`config.mk`:
```
export PLATFORM = ihp-sg13g2
export DESIGN_NAME = ahb_uart_tx_arbiter
export DESIGN_NICKNAME = d
export VERILOG_FILES = /design/src/rtl/ahb_uart_tx_arbiter.sv
export SDC_FILE = /design/constraint.sdc
export NUM_CORES = 1
export LEC_CHECK = 0
export BUFFER_PORTS_ARGS = -buffer_cell sg13g2_buf_2
export CELL_PAD_IN_SITES_DETAIL_PLACEMENT = 1
export CELL_PAD_IN_SITES_GLOBAL_PLACEMENT = 1
export CORE_MARGIN = 25
export CORE_UTILIZATION = 43
export CTS_CLUSTER_SIZE = 6
export DETAILED_ROUTE_END_ITERATION = 12
export HOLD_SLACK_MARGIN = 0.03
export PLACE_DENSITY_LB_ADDON = 0.2
export SETUP_SLACK_MARGIN = 0.2
export SKIP_CTS_REPAIR_TIMING = 1
export SYNTH_ARGS = -nofsm -noshare
export SYNTH_HDL_FRONTEND = slang
export SYNTH_SLANG_ARGS = --single-unit
export TNS_END_PERCENT = 100
```
`constraint.sdc`:
```
create_clock -name HCLK -period 3.5 [get_ports HCLK]
set_clock_uncertainty 0.05 [all_clocks]
set_input_delay 0.175 -clock HCLK [delete_from_list [all_inputs] [get_ports HCLK]]
set_output_delay 0.175 -clock HCLK [all_outputs]
set_load 0.05 [all_outputs]
```
`src/rtl/ahb_uart_tx_arbiter.sv`:
```
// ahb_uart_tx_arbiter
// Two byte requesters share one AHB master that feeds a memory-mapped UART.
// After reset the UART control register is written once. After that each
// accepted byte waits in a hold register while the master polls STATUS until
// the tx FIFO has room, then writes the byte to TXDATA. A request is granted
// only in IDLE. When both requesters are valid, a round-robin pointer picks one.
// Ports:
//   HCLK, HRESET               clock, async active-high reset
//   HADDR/HTRANS/HWRITE/HSIZE  AHB address phase (NONSEQ or IDLE only)
//   HWDATA, HRDATA, HREADY     AHB data phase
//   reqN_valid/data/ready      byte requesters 0 and 1 (ready = accepted)
//   busy                       FSM is not in IDLE
//   tx_stall                   sticky flag: tx FIFO seen full POLL_MAX polls in a row
module ahb_uart_tx_arbiter #(
  parameter logic [31:0] BASE_ADDR = 32'h5100_0000,
  parameter logic [7:0]  CTRL_INIT = 8'h0C,
  parameter int unsigned POLL_MAX  = 16
) (
  input  logic        HCLK,
  input  logic        HRESET,
  output logic [31:0] HADDR,
  output logic [1:0]  HTRANS,
  output logic        HWRITE,
  output logic [2:0]  HSIZE,
  output logic [31:0] HWDATA,
  input  logic [31:0] HRDATA,
  input  logic        HREADY,
  input  logic        req0_valid,
  input  logic [7:0]  req0_data,
  output logic        req0_ready,
  input  logic        req1_valid,
  input  logic [7:0]  req1_data,
  output logic        req1_ready,
  output logic        busy,
  output logic        tx_stall
);
  localparam int unsigned   CW      = $clog2(POLL_MAX + 1);
  localparam logic [CW-1:0] CNT_MAX = CW'(POLL_MAX);
  localparam logic [1:0]    NONSEQ  = 2'b10;

  typedef enum logic [2:0] {
    INIT_A, INIT_D, IDLE, STAT_A, STAT_D, CHECK, WR_A, WR_D
  } state_e;

  state_e        state_q, state_d;
  logic          rr_q, rr_d;         // 0: requester 0 wins a tie
  logic          served_q, served_d; // requester whose byte is in flight
  logic          full_q, full_d;     // STATUS bit0 from the last poll
  logic          stall_q, stall_d;
  logic [7:0]    hold_q, hold_d;
  logic [CW-1:0] cnt_q, cnt_d;
  logic [31:0]   haddr_q, hwdata_q;  // last driven values, held outside phases
  logic          grant0, grant1;
  logic          unused_hrdata;

  assign unused_hrdata = ^HRDATA[31:1];

  // state_q is INIT_A while reset is held, so no grant can occur then.
  assign grant0 = (state_q == IDLE) && req0_valid && (!req1_valid || !rr_q);
  assign grant1 = (state_q == IDLE) && req1_valid && (!req0_valid ||  rr_q);

  always_ff @(posedge HCLK or posedge HRESET) begin
    if (HRESET) begin
      state_q  <= INIT_A;
      rr_q     <= 1'b0;
      served_q <= 1'b0;
      full_q   <= 1'b0;
      stall_q  <= 1'b0;
      hold_q   <= '0;
      cnt_q    <= '0;
      haddr_q  <= '0;
      hwdata_q <= '0;
    end else begin
      state_q  <= state_d;
      rr_q     <= rr_d;
      served_q <= served_d;
      full_q   <= full_d;
      stall_q  <= stall_d;
      hold_q   <= hold_d;
      cnt_q    <= cnt_d;
      haddr_q  <= HADDR;
      hwdata_q <= HWDATA;
    end
  end

  always_comb begin
    state_d  = state_q;
    rr_d     = rr_q;
    served_d = served_q;
    full_d   = full_q;
    stall_d  = stall_q;
    hold_d   = hold_q;
    cnt_d    = cnt_q;
    case (state_q)
      INIT_A: if (HREADY) state_d = INIT_D;
      INIT_D: if (HREADY) state_d = IDLE;
      IDLE: begin
        if (grant0 || grant1) begin
          hold_d   = grant1 ? req1_data : req0_data;
          served_d = grant1;
          state_d  = STAT_A;
        end
      end
      STAT_A: if (HREADY) state_d = STAT_D;
      STAT_D: begin
        if (HREADY) begin
          full_d  = HRDATA[0];
          state_d = CHECK;
        end
      end
      CHECK: begin
        if (!full_q) begin
          cnt_d   = '0;
          state_d = WR_A;
        end else begin
          if (cnt_q != CNT_MAX) cnt_d = cnt_q + 1'b1;
          if (cnt_d == CNT_MAX) stall_d = 1'b1;
          state_d = STAT_A;
        end
      end
      WR_A: if (HREADY) state_d = WR_D;
      WR_D: begin
        if (HREADY) begin
          rr_d    = !served_q;
          stall_d = 1'b0;
          state_d = IDLE;
        end
      end
      default: state_d = INIT_A;
    endcase
  end

  // Bus outputs are decoded from the state. Reset gating keeps the INIT_A
  // address phase off the bus while HRESET is high.
  always_comb begin
    HTRANS = 2'b00;
    HWRITE = 1'b0;
    HSIZE  = 3'b010;
    HADDR  = haddr_q;
    HWDATA = hwdata_q;
    if (!HRESET) begin
      case (state_q)
        INIT_A: begin
          HTRANS = NONSEQ;
          HWRITE = 1'b1;
          HADDR  = BASE_ADDR + 32'hC;
        end
        INIT_D: HWDATA = {24'b0, CTRL_INIT};
        STAT_A: begin
          HTRANS = NONSEQ;
          HADDR  = BASE_ADDR + 32'h8;
        end
        WR_A: begin
          HTRANS = NONSEQ;
          HWRITE = 1'b1;
          HADDR  = BASE_ADDR + 32'h4;
        end
        WR_D:    HWDATA = {24'b0, hold_q};
        default: ;
      endcase
    end
  end

  assign req0_ready = grant0;
  assign req1_ready = grant1;
  assign busy       = !HRESET && (state_q != IDLE);
  assign tx_stall   = stall_q;

endmodule

```
# Yosys cells after proc, flatten, opt, wreduce, memory -nomap -nowiden
# Index checks and enable logic that the tools add are counted.
dict set report op_classes {
  reduce_logical 23
  n_mux 25
  n_eq_ne 19
  addsub 1
}
# op count
set ops {}
lappend ops {{case mux 32 bit (3 select lines)} 1}
lappend ops {{2-to-1 mux 32 bit} 2}
lappend ops {{case mux 32 bit (2 select lines)} 1}
lappend ops {{2-to-1 mux 3 bit} 7}
lappend ops {{case mux 3 bit (7 select lines)} 1}
lappend ops {{2-to-1 mux 5 bit} 4}
lappend ops {{!= test 2 bit, second input constant} 7}
lappend ops {{equality test 3 bit, second input constant} 4}
lappend ops {{2-to-1 mux 8 bit} 1}
lappend ops {{equality test 3 x 2 -> 1 bit, second input constant} 2}
lappend ops {{AND reduction 2 bit} 3}
lappend ops {{AND reduction 6 bit} 1}
lappend ops {{adder 5 x 1 -> 5 bit, second input constant} 1}
lappend ops {{equality test 5 bit, second input constant} 1}
lappend ops {{logical AND 1 bit} 5}
lappend ops {{logical NOT 1 bit} 5}
lappend ops {{2-to-1 mux 1 bit} 5}
lappend ops {{!= test 5 bit, second input constant} 1}
lappend ops {{2-to-1 mux 2 bit} 2}
lappend ops {{!= test 2 x 1 -> 1 bit, second input constant} 2}
lappend ops {{AND reduction 4 bit} 1}
lappend ops {{OR reduction 2 bit} 2}
lappend ops {{equality test 3 x 1 -> 1 bit, second input constant} 1}
lappend ops {{logical NOT 3 bit} 1}
lappend ops {{other kinds (5)} 7}
dict set report word_totals {
  in_bits 53
  register_bits 84
  elab_cells 77
  out_inout_bits 74
}

# Longest topological paths before layout
# Gate-level depths: netlist of the first run.
dict set report logic_depth {
  depth_word 8
  mapped_depth 6
  depth_no_buf 4
}

# Worst setup path after synthesis of the first run
# OpenSTA, ideal clock, no wires.
dict set report synth_timing {
  path_kind {register to register}
  start {register state_q[1]}
  end {register haddr_q[19]}
  slack_ps 2107
  required_ps 3199
  path_buffers 1
  setup_time_ps 251
  stages_incl_launch_ff 6
  arrival_ps 1093
  period_less_slack_ps 1393
  path_cell_list {dfrbpq_1 > xor2_1 > mux2_2 > nor2_2 > buf_2 > nor2b_1}
}
dict set report synth_between {
  elab_chain_len 3
  word_cells_on_any_way 5
  classes_between {2 x eq/ne; 2 x mux; 1 x reduce/logical}
}
# element line_no
set synth_lines {}
lappend synth_lines {{start: declaration} 45} ;# state_e state_q, state_d;
lappend synth_lines {{start signal: assignment} 74} ;# state_q <= state_d;
lappend synth_lines {{equality test 3 bit (tied with other cells)} 142} ;# case (state_q)
lappend synth_lines {{case mux 32 bit (3 select lines) *} 142}
lappend synth_lines {{2-to-1 mux 32 bit *} 141} ;# if (!HRESET) begin
lappend synth_lines {{named net HADDR[19]} 21} ;# output logic [31:0] HADDR,
lappend synth_lines {{end signal: assignment} 71} ;# haddr_q <= '0;
lappend synth_lines {{end signal: assignment} 81} ;# haddr_q <= HADDR;
lappend synth_lines {{end: declaration} 52} ;# logic [31:0] haddr_q, hwdata_q;
# The timed path passes the listed nets; every way through them passes the cells marked *.
# A chain may end at the register's enable or synchronous reset.

# Final worst setup path of the first run
dict set report layout_timing {
  start {register state_q[1]}
  end {output HWDATA[5]}
}
dict set report layout_between {
  elab_chain_len 3
  word_cells_on_any_way 4
  classes_between {2 x eq/ne; 2 x mux}
}
# element line_no
set layout_lines {}
lappend layout_lines {{equality test 3 bit / equality test 3 x 1 -> 1 bit (equally long branches)} 142}
lappend layout_lines {{case mux 32 bit (2 select lines) *} 142}
lappend layout_lines {{2-to-1 mux 32 bit *} 141}
lappend layout_lines {{end: declaration} 25} ;# output logic [31:0] HWDATA,
# Mark *: on every way between the ends. The rest lies on a longest branch, timed or not.

==> results of run 1 <==
==> metrics by stage <==
step	utilization (%)	hold slack, ps	power [mW]	cell area, sq um
detailed placement	50.0	212	2.20	6920
finish	53.8	81.5	2.79	7450
global route	53.8	47.3	2.93	7450
floorplan	-	208	2.05	6100
global placement	50.0	212	2.18	6920
CTS	53.3	-64.4	2.81	7380
==> placed cells by master, fill, tap and decap left out, drive strengths merged, types with 8 or more instances in the layout <==
master / instances
a21oi: 8
dfrbpq: 84
mux2: 15
nor2: 9
nor2b: 29
and2: 25
o21ai: 13
nand2: 14
buf: 133
a22oi: 10
inv: 30
nand2b: 9
nor3: 8
==> cell families (layout without fill, tap and decap cells) <==
kind of cell	Yosys count	in the layout	synth area share, %
compound gates	36	36	5.99
xor+xnor	1	1	0.239
buf+inv	34	167	4.59
flops	84	84	67.6
mux	15	15	4.71
other cells	2	4	0.239
simple gates	111	111	16.6
==> final timing paths <==
path,slack (ps),to,cells past startpoint,from
worst max register to register,1980,hold_q[0]$_DFFE_PP0P_,6,state_q[1]$_DFFE_PP0P_
min in group asynchronous,110,haddr_q[2]$_DFF_PP0_,2,HRESET
worst min-delay path,80,hold_q[4]$_DFFE_PP0P_,3,req0_data[4]
worst max-delay path,1640,HWDATA[5],7,state_q[1]$_DFFE_PP0P_
max in group asynchronous,2280,haddr_q[27]$_DFF_PP0_,6,HRESET
worst min register to register,220,hwdata_q[8]$_DFF_PP0_,1,hwdata_q[8]$_DFF_PP0_
==> metal layers <==
layer   track usage, %  vias to the layer above  share of wire, %  wire length, microns
Metal1               -                     1253                 -                     -
Metal2            14.7                     1052                54                  6480
Metal3            9.54                        2                46                  5470
Metal4               0                        0             0.017                     2
Metal5               0                        -                 0                     0
==> final cells by class <==
type,count,area (sq um)
fillers,858,6390
flip-flops and latches,84,4120
multi-input cells,163,1670
repair buffers,120,1070
clock buffers,17,392
inverters,18,98.0
clock inverters,12,65.3
tie cells,4,29.0
==> sequential cells by signal, summed over array words and instances (netlist names) <==
signal    cells
full_q        1
hwdata_q     32
tx_stall      1
served_q      1
cnt_q         5
haddr_q      32
hold_q        8
state_q       3
rr_q          1
==> power by group through the flow <==
| stage | combinational [mW] | sequential, mW | clock, mW |
|---|---|---|---|
| global placement | 0.615 | 1.57 | 0 |
| floorplan | 0.498 | 1.55 | 0 |
| CTS | 0.629 | 1.56 | 0.619 |
| detailed placement | 0.627 | 1.57 | 0 |
| finish | 0.628 | 1.56 | 0.602 |
| global route | 0.695 | 1.57 | 0.658 |
==> worst register-to-register path: cells and delay by family (launching register included) <==
kind | cells | stage delay [ps]
buf+inv | 2 | 540
flops | 1 | 240
simple gates | 4 | 570
==> impl_metrics.sql, run 1 <==
INSERT INTO impl_metrics (metric_group, metric, value, unit) VALUES
('outcome', 'outcome', 'finished, violations left', ''),
('outcome', 'violations', 'fanout limit', ''),
('placement', 'io_buffers', '91', ''),
('yosys', 'synth.largest_area_cell', 'dfrbpq_1', ''),
('yosys', 'synth_most_common_cell', 'dfrbpq_1', ''),
('finish', 'drive_gt1_share', '28.7', '%'),
('global_route', 'grt_antenna_before_repair', '0', ''),
('timing', 'drv_fanout', '1', ''),
('pwr', 'power_switching_share', '25.5', '%'),
('critical_path', 'crit_slowest_cell', 'dfrbpq_1', ''),
('pwr', 'p_per_area', '375', 'nW/um^2'),
('floorplan', 'floorplan.tapcells', '0', ''),
('yosys', 'synth_sequential_area_ratio', '67.6', '%'),
('cts', 'clock_latency', '330', 'ps'),
('critical_path', 'worst_path_dominant_cell_family', 'buffers and inverters', ''),
('critical_path', 'critical_path.n_buffers_inverters', '4', ''),
('floorplan', 'y_dimension_of_the_die', '169', 'microns'),
('cts', 'clockBufferDepth', '2', ''),
('timing', 'grt_setup_unrepaired', 'no', ''),
('pwr', 'clockPowerShare', '21.6', '%'),
('timing', 'finalCriticalPeriod', '1860', 'ps'),
('floorplan', 'dieArea', '28500', 'sq um'),
('timing', 'setup_tns', '0', 'ps'),
('yosys', 'synth_area_leaders', 'dfrbpq_1, nor2b_1, and2_1, mux2_2, mux2_1', ''),
('global_route', 'vias_in_the_first_global_route', '2597', ''),
('timing', 'final-hold-violation-count', '0', ''),
('pwr', 'worst_ir_drop_vdd', '0.00393', 'V'),
('pwr', 'intPower', '2.08', 'mW'),
('timing', 'fin_ws', '1640', 'ps'),
('run', 'drv_cap', '0', ''),
('yosys', 'synth_seq_cells', '84', ''),
('critical_path', 'data_required_time_at_the_worst_endpoint', '3270', 'ps'),
('route', 'residual_drc_count', '0', ''),
('floorplan', 'placeableCoreArea', '13800', 'sq um'),
('placement', 'dp_hpwl', '9490', 'microns'),
('cts', 'cts_inserted_buffers', '17', ''),
('critical_path', 'cp-start-kind', 'flop', ''),
('yosys', 'synth.top_cells.by_count', 'dfrbpq_1, nor2b_1, and2_1, inv_1', ''),
('critical_path', 'cp_slowest_stage_delay', '240', 'ps'),
('yosys', 'synthesis.area', '6080', 'sq um'),
('cts', 'clock_tree_from_tritoncts', 'done', ''),
('yosys', 'yosysWarnings', '1', ''),
('placement', 'cell_count_after_placement', '385', ''),
('placement', 'post-place-ws', '1900', 'ps'),
('floorplan', 'floorplan.die.width', '169', 'microns'),
('finish', 'final_nets', '461', ''),
('finish', 'synthesis_to_layout_area_growth', '22.4', '%'),
('route', 'antenna_nets_post_route', '0', ''),
('floorplan', 'io_pins', '127', ''),
('route', 'route.vias.total', '2307', ''),
('route', 'wl_per_cell', '28.6', 'microns'),
('cts', 'root_buffer', 'buf_4', ''),
('pwr', 'p_switching', '0.712', 'mW'),
('yosys', 'synth_largest_type_area_fraction', '67.6', '%'),
('global_route', 'global_router_s_overall_resource_usage', '5.92', '%'),
('route', 'detail_route.wirelength', '12000', 'microns'),
('route', 'drt_first_pass_iters', '4', ''),
('cts', 'clock-sinks', '84', ''),
('floorplan', 'initial_core_utilization', '44.0', '%'),
('critical_path', 'timing.setup.critical_path_class', 'flop to output pin', ''),
('global_route', 'grt_start_max_net_pins', '17', ''),
('critical_path', 'setup.worst_path.end_class', 'output pin', ''),
('timing', 'final_slew_viol_count', '0', ''),
('placement', 'finalWeightedCongestion', '0.553', ''),
('cts', 'cts.reportedPaths.clkPinSlew', '30', 'ps'),
('critical_path', 'crit_top_cell', 'buf_1', ''),
('critical_path', 'critical_path_peak_fanout', '8', ''),
('yosys', 'dominantRegCellSynth', 'dfrbpq_1', ''),
('yosys', 'synth_cell_types', '33', ''),
('route', 'routed_via_density', '5.52', ''),
('pwr', 'sequential_share_of_power', '55.9', '%');
(Power assumes the default switching activity.)
==> run 2: changes to the inputs <==
--- a/config.mk
+++ b/config.mk
@@ -9,7 +9,7 @@
 export CELL_PAD_IN_SITES_DETAIL_PLACEMENT = 1
 export CELL_PAD_IN_SITES_GLOBAL_PLACEMENT = 1
 export CORE_MARGIN = 25
-export CORE_UTILIZATION = 43
+export CORE_UTILIZATION = 36
 export CTS_CLUSTER_SIZE = 6
 export DETAILED_ROUTE_END_ITERATION = 12
 export HOLD_SLACK_MARGIN = 0.03
==> constraint.sdc (replaced) <==
create_clock -name HCLK -period 1.5 [get_ports HCLK]
set_clock_uncertainty 0.05 [all_clocks]
set_input_delay 0.075 -clock HCLK [delete_from_list [all_inputs] [get_ports HCLK]]
set_output_delay 0.075 -clock HCLK [all_outputs]
set_load 0.05 [all_outputs]
==> run 2 against run 1 <==
  * The flow finishes with violations (fanout limit, setup timing)
  * Design area up 30%
  * Hold slack worse by 39 ps
  * Sequential cell count unchanged
  * Clock power up 140%
  * Clock-buffer cell count unchanged
  * Via count up 17%
  * Routed wire length up 27%
  * Critical path type unchanged
  * Largest power group unchanged
==> impl_metrics.sql, run 2 (synthesized netlist as in run 1, its figures left out) <==
INSERT INTO impl_metrics (metric_group, metric, value, unit) VALUES
('finish', 'fill_cells', '976', ''),
('outcome', 'outcome', 'finished, violations left', ''),
('placement', 'finalWeightedCongestion', '0.526', ''),
('cts', 'clock_tree_from_tritoncts', 'done', ''),
('pwr', 'p_per_area', '760', 'nW/um^2'),
('route', 'antenna_nets_post_route', '0', ''),
('timing', 'worst_slew_pin_slew', '355', 'ps'),
('hold_path', 'min_path_cells', '4', ''),
('timing', 'drv_fanout', '1', ''),
('route', 'detail_route.wirelength', '15200', 'microns'),
('finish', 'most_common_cell_after_layout_fill_and_taps_aside', 'buf_8', ''),
('route', 'drt_first_iter_violations', '130', ''),
('timing', 'finalHoldWorstSlack', '42.1', 'ps'),
('floorplan', 'y_dimension_of_the_die', '180', 'microns'),
('finish', 'largest_registers', 'haddr_q x32, hwdata_q x32, hold_q x8', ''),
('critical_path', 'crit_arrival', '1390', 'ps'),
('finish', 'final_nets', '554', ''),
('global_route', 'grt_pass1_wl', '18700', 'microns'),
('finish', 'most-common-layout-cells', 'buf_8, dfrbpq_1, buf_1', ''),
('hold_path', 'min_delay_worst_endpoint', 'hold_q[0]$_DFFE_PP0P_', ''),
('route', 'route.vias.total', '2705', ''),
('critical_path', 'critical_path_peak_fanout', '7', ''),
('floorplan', 'fp-row-count', '34', ''),
('cts', 'clockBufferDepth', '2', ''),
('critical_path', 'crit-reg2reg-capture', 'hwdata_q[19]$_DFF_PP0_', ''),
('timing', 'timing.slew.headroom', '85.8', '%'),
('route', 'residual_drc_count', '0', ''),
('route', 'wire_length_on_metal2', '8680', 'microns'),
('timing', 'timing.fmax', '661', 'MHz'),
('critical_path', 'setup.worst_path.end_class', 'output pin', ''),
('floorplan', 'floorplan.tapcells', '0', ''),
('cts', 'cts.reportedPaths.clkPinSlew', '40', 'ps'),
('pwr', 'worst_ir_drop_vdd', '0.00902', 'V'),
('route', 'wl_per_cell', '29.8', 'microns'),
('outcome', 'violations', 'fanout limit, setup timing', ''),
('placement', 'dp_hpwl', '9690', 'microns'),
('global_route', 'grt_antenna_before_repair', '0', ''),
('route', 'route.metal4.wl', '155', 'microns'),
('route', 'routed_via_density', '5.29', ''),
('global_route', 'global_router_s_overall_resource_usage', '5.30', '%'),
('timing', 'fin_ws', '-12.5', 'ps'),
('cts', 'root_buffer', 'buf_4', ''),
('global_route', 'vias_in_the_first_global_route', '2602', ''),
('finish', 'synthesis_to_layout_area_growth', '59.4', '%'),
('finish', 'num_antenna_cells', '0', ''),
('cts', 'clock-sinks', '84', ''),
('floorplan', 'dieArea', '32400', 'sq um'),
('placement', 'io_buffers', '91', ''),
('timing', 'final-hold-violation-count', '0', ''),
('run', 'drv_cap', '0', ''),
('cts', 'cts_inserted_buffers', '17', ''),
('finish', 'final_core_util', '58.4', '%'),
('critical_path', 'r2r_start', 'state_q[2]$_DFFE_PP0P_', ''),
('hold_path', 'min_from', 'req0_valid', ''),
('timing', 'final_slew_viol_count', '0', ''),
('cts', 'clock_latency', '330', 'ps'),
('critical_path', 'rrSetupSlack', '130', 'ps'),
('route', 'drt_first_pass_iters', '6', ''),
('pwr', 'leak_pwr', '493', 'nW'),
('timing', 'grt_setup_unrepaired', 'yes', ''),
('critical_path', 'timing.setup.critical_path_class', 'flop to output pin', ''),
('critical_path', 'reg2reg_depth', '10', ''),
('critical_path', 'cp-start-kind', 'flop', ''),
('floorplan', 'initial_core_utilization', '36.7', '%'),
('hold_path', 'timing.hold.worst.class', 'primary input to flop', ''),
('finish', 'drive_gt1_share', '40.7', '%'),
('timing', 'finalSetupViolCount', '2', ''),
('cts', 'ctsHtreeMaxLevel', '4', ''),
('timing', 'finalCriticalPeriod', '1510', 'ps'),
('global_route', 'grt_overflow_total', '0', ''),
('global_route', 'grt_start_max_net_pins', '17', ''),
('floorplan', 'io_pins', '127', ''),
('floorplan', 'floorplan.die.width', '180', 'microns'),
('timing', 'period_share', '101', '%'),
('critical_path', 'data_required_time_at_the_worst_endpoint', '1370', 'ps'),
('floorplan', 'placeableCoreArea', '16600', 'sq um'),
('route', 'dr_wl_metal3', '6390', 'microns');
## run 2: cell count changes in the layout (fill, tap and decap cells not counted), sizes merged
| cell | before | now |
|---|---|---|
| buf | 133 | 210 |
| dlygate4sd3 | 4 | 20 |
## run 2: metal layers
layer / share of wire [%] / vias to the layer above / global-route usage [%]
Metal1: - / 1440 / -
Metal5: 0 / - / 0
Metal4: 1.0 / 0 / 0
Metal2: 57 / 1241 / 12.3
Metal3: 42 / 24 / 9.21
## run 2: worst max-delay path, cell delays in order (launching register included)
cell and delay [ps]:
dfrbpq_2 230, xor2_1 190, mux2_2 160, nor2_2 40, buf_8 100, buf_16 80, or2_1 150, buf_8 110
## run 2: worst max path at each step
stage / startpoint / to / cells after the start
after floorplan: state_q[1]$_DFFE_PP0P_ / haddr_q[19]$_DFF_PP0_ / 5
after global placement: state_q[1]$_DFFE_PP0P_ / HADDR[28] / 6
after detailed placement: state_q[1]$_DFFE_PP0P_ / HADDR[28] / 6
after CTS: state_q[1]$_DFFE_PP0P_ / HADDR[28] / 6
after global routing: state_q[2]$_DFFE_PP0P_ / HADDR[28] / 7
final: state_q[2]$_DFFE_PP0P_ / HADDR[28] / 7
## run 2: layout make-up
class	count	area, sq um	area share, %
inverter	18	107	1.10
clock buffer	17	392	4.04
multi-input combinational	163	1850	19.1
tie	4	29.0	0.299
clock inverter	12	65.3	0.674
timing repair buffer	213	3130	32.3
sequential	84	4120	42.5
## run 2: power by group
| group | switching (mW) | internal, mW |
|---|---|---|
| registers | 0.147 | 3.49 |
| clock network | 0.614 | 0.828 |
| logic | 1.15 | 1.14 |
| total | 1.91 | 5.46 |
## run 2: through the flow
stage               setup slack, ps  instances  TNS [ps]  instance area (sq um)  power [mW]
finish                        -12.5        511     -19.7                   9700        7.37
global route                   -108        511     -2160                   9700        7.68
CTS                            -246        419     -8610                   7520        6.67
detailed placement              121        390         0                   7070        5.23
global placement                160        390         0                   7070        5.20
floorplan                       106        285         0                   6170        4.81
==> run 3: changes to the inputs <==
==> constraint.sdc (replaced) <==
create_clock -name HCLK -period 1.5 [get_ports HCLK]
set_clock_uncertainty 0.05 [all_clocks]
set_input_delay 0.3 -clock HCLK [delete_from_list [all_inputs] [get_ports HCLK]]
set_output_delay 0.3 -clock HCLK [all_outputs]
set_load 0.05 [all_outputs]
==> run 3 against run 2 <==
  * The run still ends with fanout limit, setup timing unresolved
  * Routed wire length down 5.2%
  * First-iteration DRC count down 15%
  * Power increased by 0.76%
  * Highest routed layer unchanged
  * Non-clock buffer count decreased by 37
  * Clock-buffer cell count stayed put
  * Clock power about the same
  * Sequential share of layout area grew 1.9 points
  * Setup slack got worse by 150 ps
  * Utilization shrank 2.5 points
==> impl_metrics.sql, run 3 (synthesized netlist as in run 1, its figures left out) <==
INSERT INTO impl_metrics (metric_group, metric, value, unit) VALUES
('outcome', 'outcome', 'finished, violations left', ''),
('outcome', 'violations', 'fanout limit, setup timing', ''),
('finish', 'most-common-layout-cells', 'buf_8, dfrbpq_1, buf_1', ''),
('route', 'antenna_nets_post_route', '0', ''),
('pwr', 'clockPowerShare', '19.5', '%'),
('timing', 'timing.fmax', '600', 'MHz'),
('finish', 'fill_cells', '989', ''),
('pwr', 'sequential_share_of_power', '48.9', '%'),
('hold_path', 'min_path_cells', '3', ''),
('cts', 'ctsHtreeMaxLevel', '4', ''),
('floorplan', 'io_pins', '127', ''),
('finish', 'multi_input_area', '1850', 'sq um'),
('critical_path', 'crit-reg2reg-capture', 'cnt_q[4]$_DFFE_PP0P_', ''),
('cts', 'clockBufferDepth', '2', ''),
('global_route', 'grt_antenna_before_repair', '0', ''),
('placement', 'finalWeightedCongestion', '0.522', ''),
('timing', 'finalCriticalPeriod', '1670', 'ps'),
('cts', 'clock_latency', '340', 'ps'),
('run', 'drv_cap', '0', ''),
('critical_path', 'crit_top_cell', 'buf_8', ''),
('timing', 'grt_setup_unrepaired', 'yes', ''),
('cts', 'cts.reportedPaths.clkPinSlew', '40', 'ps'),
('placement', 'post-place-ws', '9.77', 'ps'),
('timing', 'drv_fanout', '1', ''),
('critical_path', 'cp-start-kind', 'flop', ''),
('route', 'drt_first_pass_iters', '4', ''),
('critical_path', 'critical_path_peak_fanout', '7', ''),
('finish', 'synthesis_to_layout_area_growth', '52.6', '%'),
('pwr', 'leak_pwr', '516', 'nW'),
('global_route', 'grt_overflow_total', '0', ''),
('critical_path', 'crit_slowest_cell', 'dfrbpq_2', ''),
('critical_path', 'data_required_time_at_the_worst_endpoint', '1150', 'ps'),
('route', 'drt_first_iter_violations', '111', ''),
('floorplan', 'y_dimension_of_the_die', '180', 'microns'),
('pwr', 'power_switching_share', '25.9', '%'),
('pwr', 'power_frac_comb', '31.6', '%'),
('timing', 'timing.slew.headroom', '91.4', '%'),
('critical_path', 'r2r_start', 'state_q[2]$_DFFE_PP0P_', ''),
('timing', 'worst_slew_pin_slew', '214', 'ps'),
('placement', 'dp_hpwl', '9700', 'microns'),
('floorplan', 'dieArea', '32400', 'sq um'),
('floorplan', 'placeableCoreArea', '16600', 'sq um'),
('finish', 'fin_cells', '474', ''),
('pwr', 'intPower', '5.50', 'mW'),
('route', 'wl_per_cell', '30.4', 'microns'),
('floorplan', 'fp-row-count', '34', ''),
('timing', 'final_slew_viol_count', '0', ''),
('pwr', 'worst_ir_drop_vdd', '0.00922', 'V'),
('global_route', 'vias_in_the_first_global_route', '2738', ''),
('finish', 'drive_gt1_share', '45.6', '%'),
('critical_path', 'critical_path.cell_chain', 'xor2_1 > mux2_2 > nor2_2 > buf_8 > buf_16 > buf_1 > nor2b_2 > buf_8', ''),
('route', 'residual_drc_count', '0', ''),
('route', 'route.vias.total', '2639', ''),
('floorplan', 'floorplan.die.width', '180', 'microns'),
('floorplan', 'floorplan.tapcells', '0', ''),
('route', 'detail_route.wirelength', '14400', 'microns'),
('finish', 'seqCellArea', '4120', 'sq um'),
('critical_path', 'timing.setup.critical_path_class', 'flop to output pin', ''),
('critical_path', 'cp_slowest_stage_delay', '200', 'ps'),
('critical_path', 'setup.worst_path.end_class', 'output pin', ''),
('route', 'routed_via_density', '5.57', ''),
('global_route', 'grt_start_max_net_pins', '17', ''),
('timing', 'final-hold-violation-count', '0', ''),
('pwr', 'p_per_area', '799', 'nW/um^2'),
('timing', 'period_share', '111', '%'),
('finish', 'most_common_cell_after_layout_fill_and_taps_aside', 'buf_8', ''),
('hold_path', 'min_from', 'HRDATA[0]', ''),
('finish', 'largest_registers', 'haddr_q x32, hwdata_q x32, hold_q x8', ''),
('hold_path', 'timing.hold.worst.class', 'primary input to flop', ''),
('timing', 'fin_ws', '-166', 'ps'),
('finish', 'num_antenna_cells', '0', ''),
('global_route', 'global_router_s_overall_resource_usage', '5.28', '%'),
('global_route', 'grt_pass1_wl', '18700', 'microns'),
('finish', 'final_nets', '517', ''),
('cts', 'clock_tree_from_tritoncts', 'done', ''),
('placement', 'io_buffers', '91', ''),
('cts', 'clock-sinks', '84', ''),
('cts', 'root_buffer', 'buf_4', ''),
('cts', 'cts_inserted_buffers', '17', ''),
('critical_path', 'reg2reg_depth', '7', ''),
('floorplan', 'initial_core_utilization', '36.7', '%'),
('critical_path', 'rrSetupSlack', '340', 'ps'),
('placement', 'cell_count_after_placement', '398', ''),
('critical_path', 'crit_arrival', '1320', 'ps'),
('timing', 'finalSetupViolCount', '61', ''),
('pwr', 'p_switching', '1.92', 'mW'),
('hold_path', 'min_delay_worst_endpoint', 'full_q$_DFFE_PP0P_', '');
==> run 3: cell type report <==
class	instances	share of cell area [%]
Sequential cell	84	44.4
Timing Repair Buffer	176	29.2
Multi-Input combinational cell	163	20.0
Clock buffer	17	4.22
Inverter	18	1.21
Clock inverter	12	0.703
Tie cell	4	0.313
==> run 3: how the worst max path moves through the flow <==
stage / start / endpoint / slack, ps
floorplan: state_q[1]$_DFFE_PP0P_ / HADDR[19] / 60
global placement: state_q[2]$_DFFE_PP0P_ / HADDR[24] / 30
detailed placement: state_q[2]$_DFFE_PP0P_ / HADDR[28] / 10
CTS: state_q[2]$_DFFE_PP0P_ / HADDR[28] / -360
global route: state_q[2]$_DFFE_PP0P_ / HADDR[8] / -270
finish: state_q[1]$_DFFE_PP0P_ / HADDR[31] / -170
==> run 3: layer usage <==
layer	wire length [microns]	global-route usage, %	part of all wire, %	vias up
Metal1	-	-	-	1367
Metal2	8000	12.1	55	1260
Metal3	6400	9.30	44	12
Metal4	16	0	0.11	0
Metal5	0	0	0	-
==> run 3: metrics by stage <==
step	hold WS (ps)	cell area (sq um)	total power [mW]	utilization, %	setup TNS, ps
global placement	212	7120	5.21	42.9	0
finish	76.0	9290	7.42	56.0	-4480
CTS	67.8	7570	6.67	45.6	-15460
global route	52.8	9290	7.74	56.0	-10870
detailed placement	212	7120	5.24	42.9	0
floorplan	208	6170	4.81	-	0
==> run 3: worst max-delay path: cells and delay by family, from the launching register on <==
kind          cells  cell delay [ps]
simple gates      2              130
buf+inv           4              370
mux               1              140
flops             1              200
xor+xnor          1              140
==> run 3: power by group through the flow <==
| stage | sequential [mW] | combinational (mW) | clock, mW |
|---|---|---|---|
| finish | 3.63 | 2.35 | 1.44 |
| detailed placement | 3.66 | 1.58 | 0 |
| global placement | 3.66 | 1.56 | 0 |
| CTS | 3.63 | 1.59 | 1.46 |
| global route | 3.66 | 2.52 | 1.56 |
| floorplan | 3.62 | 1.19 | 0 |
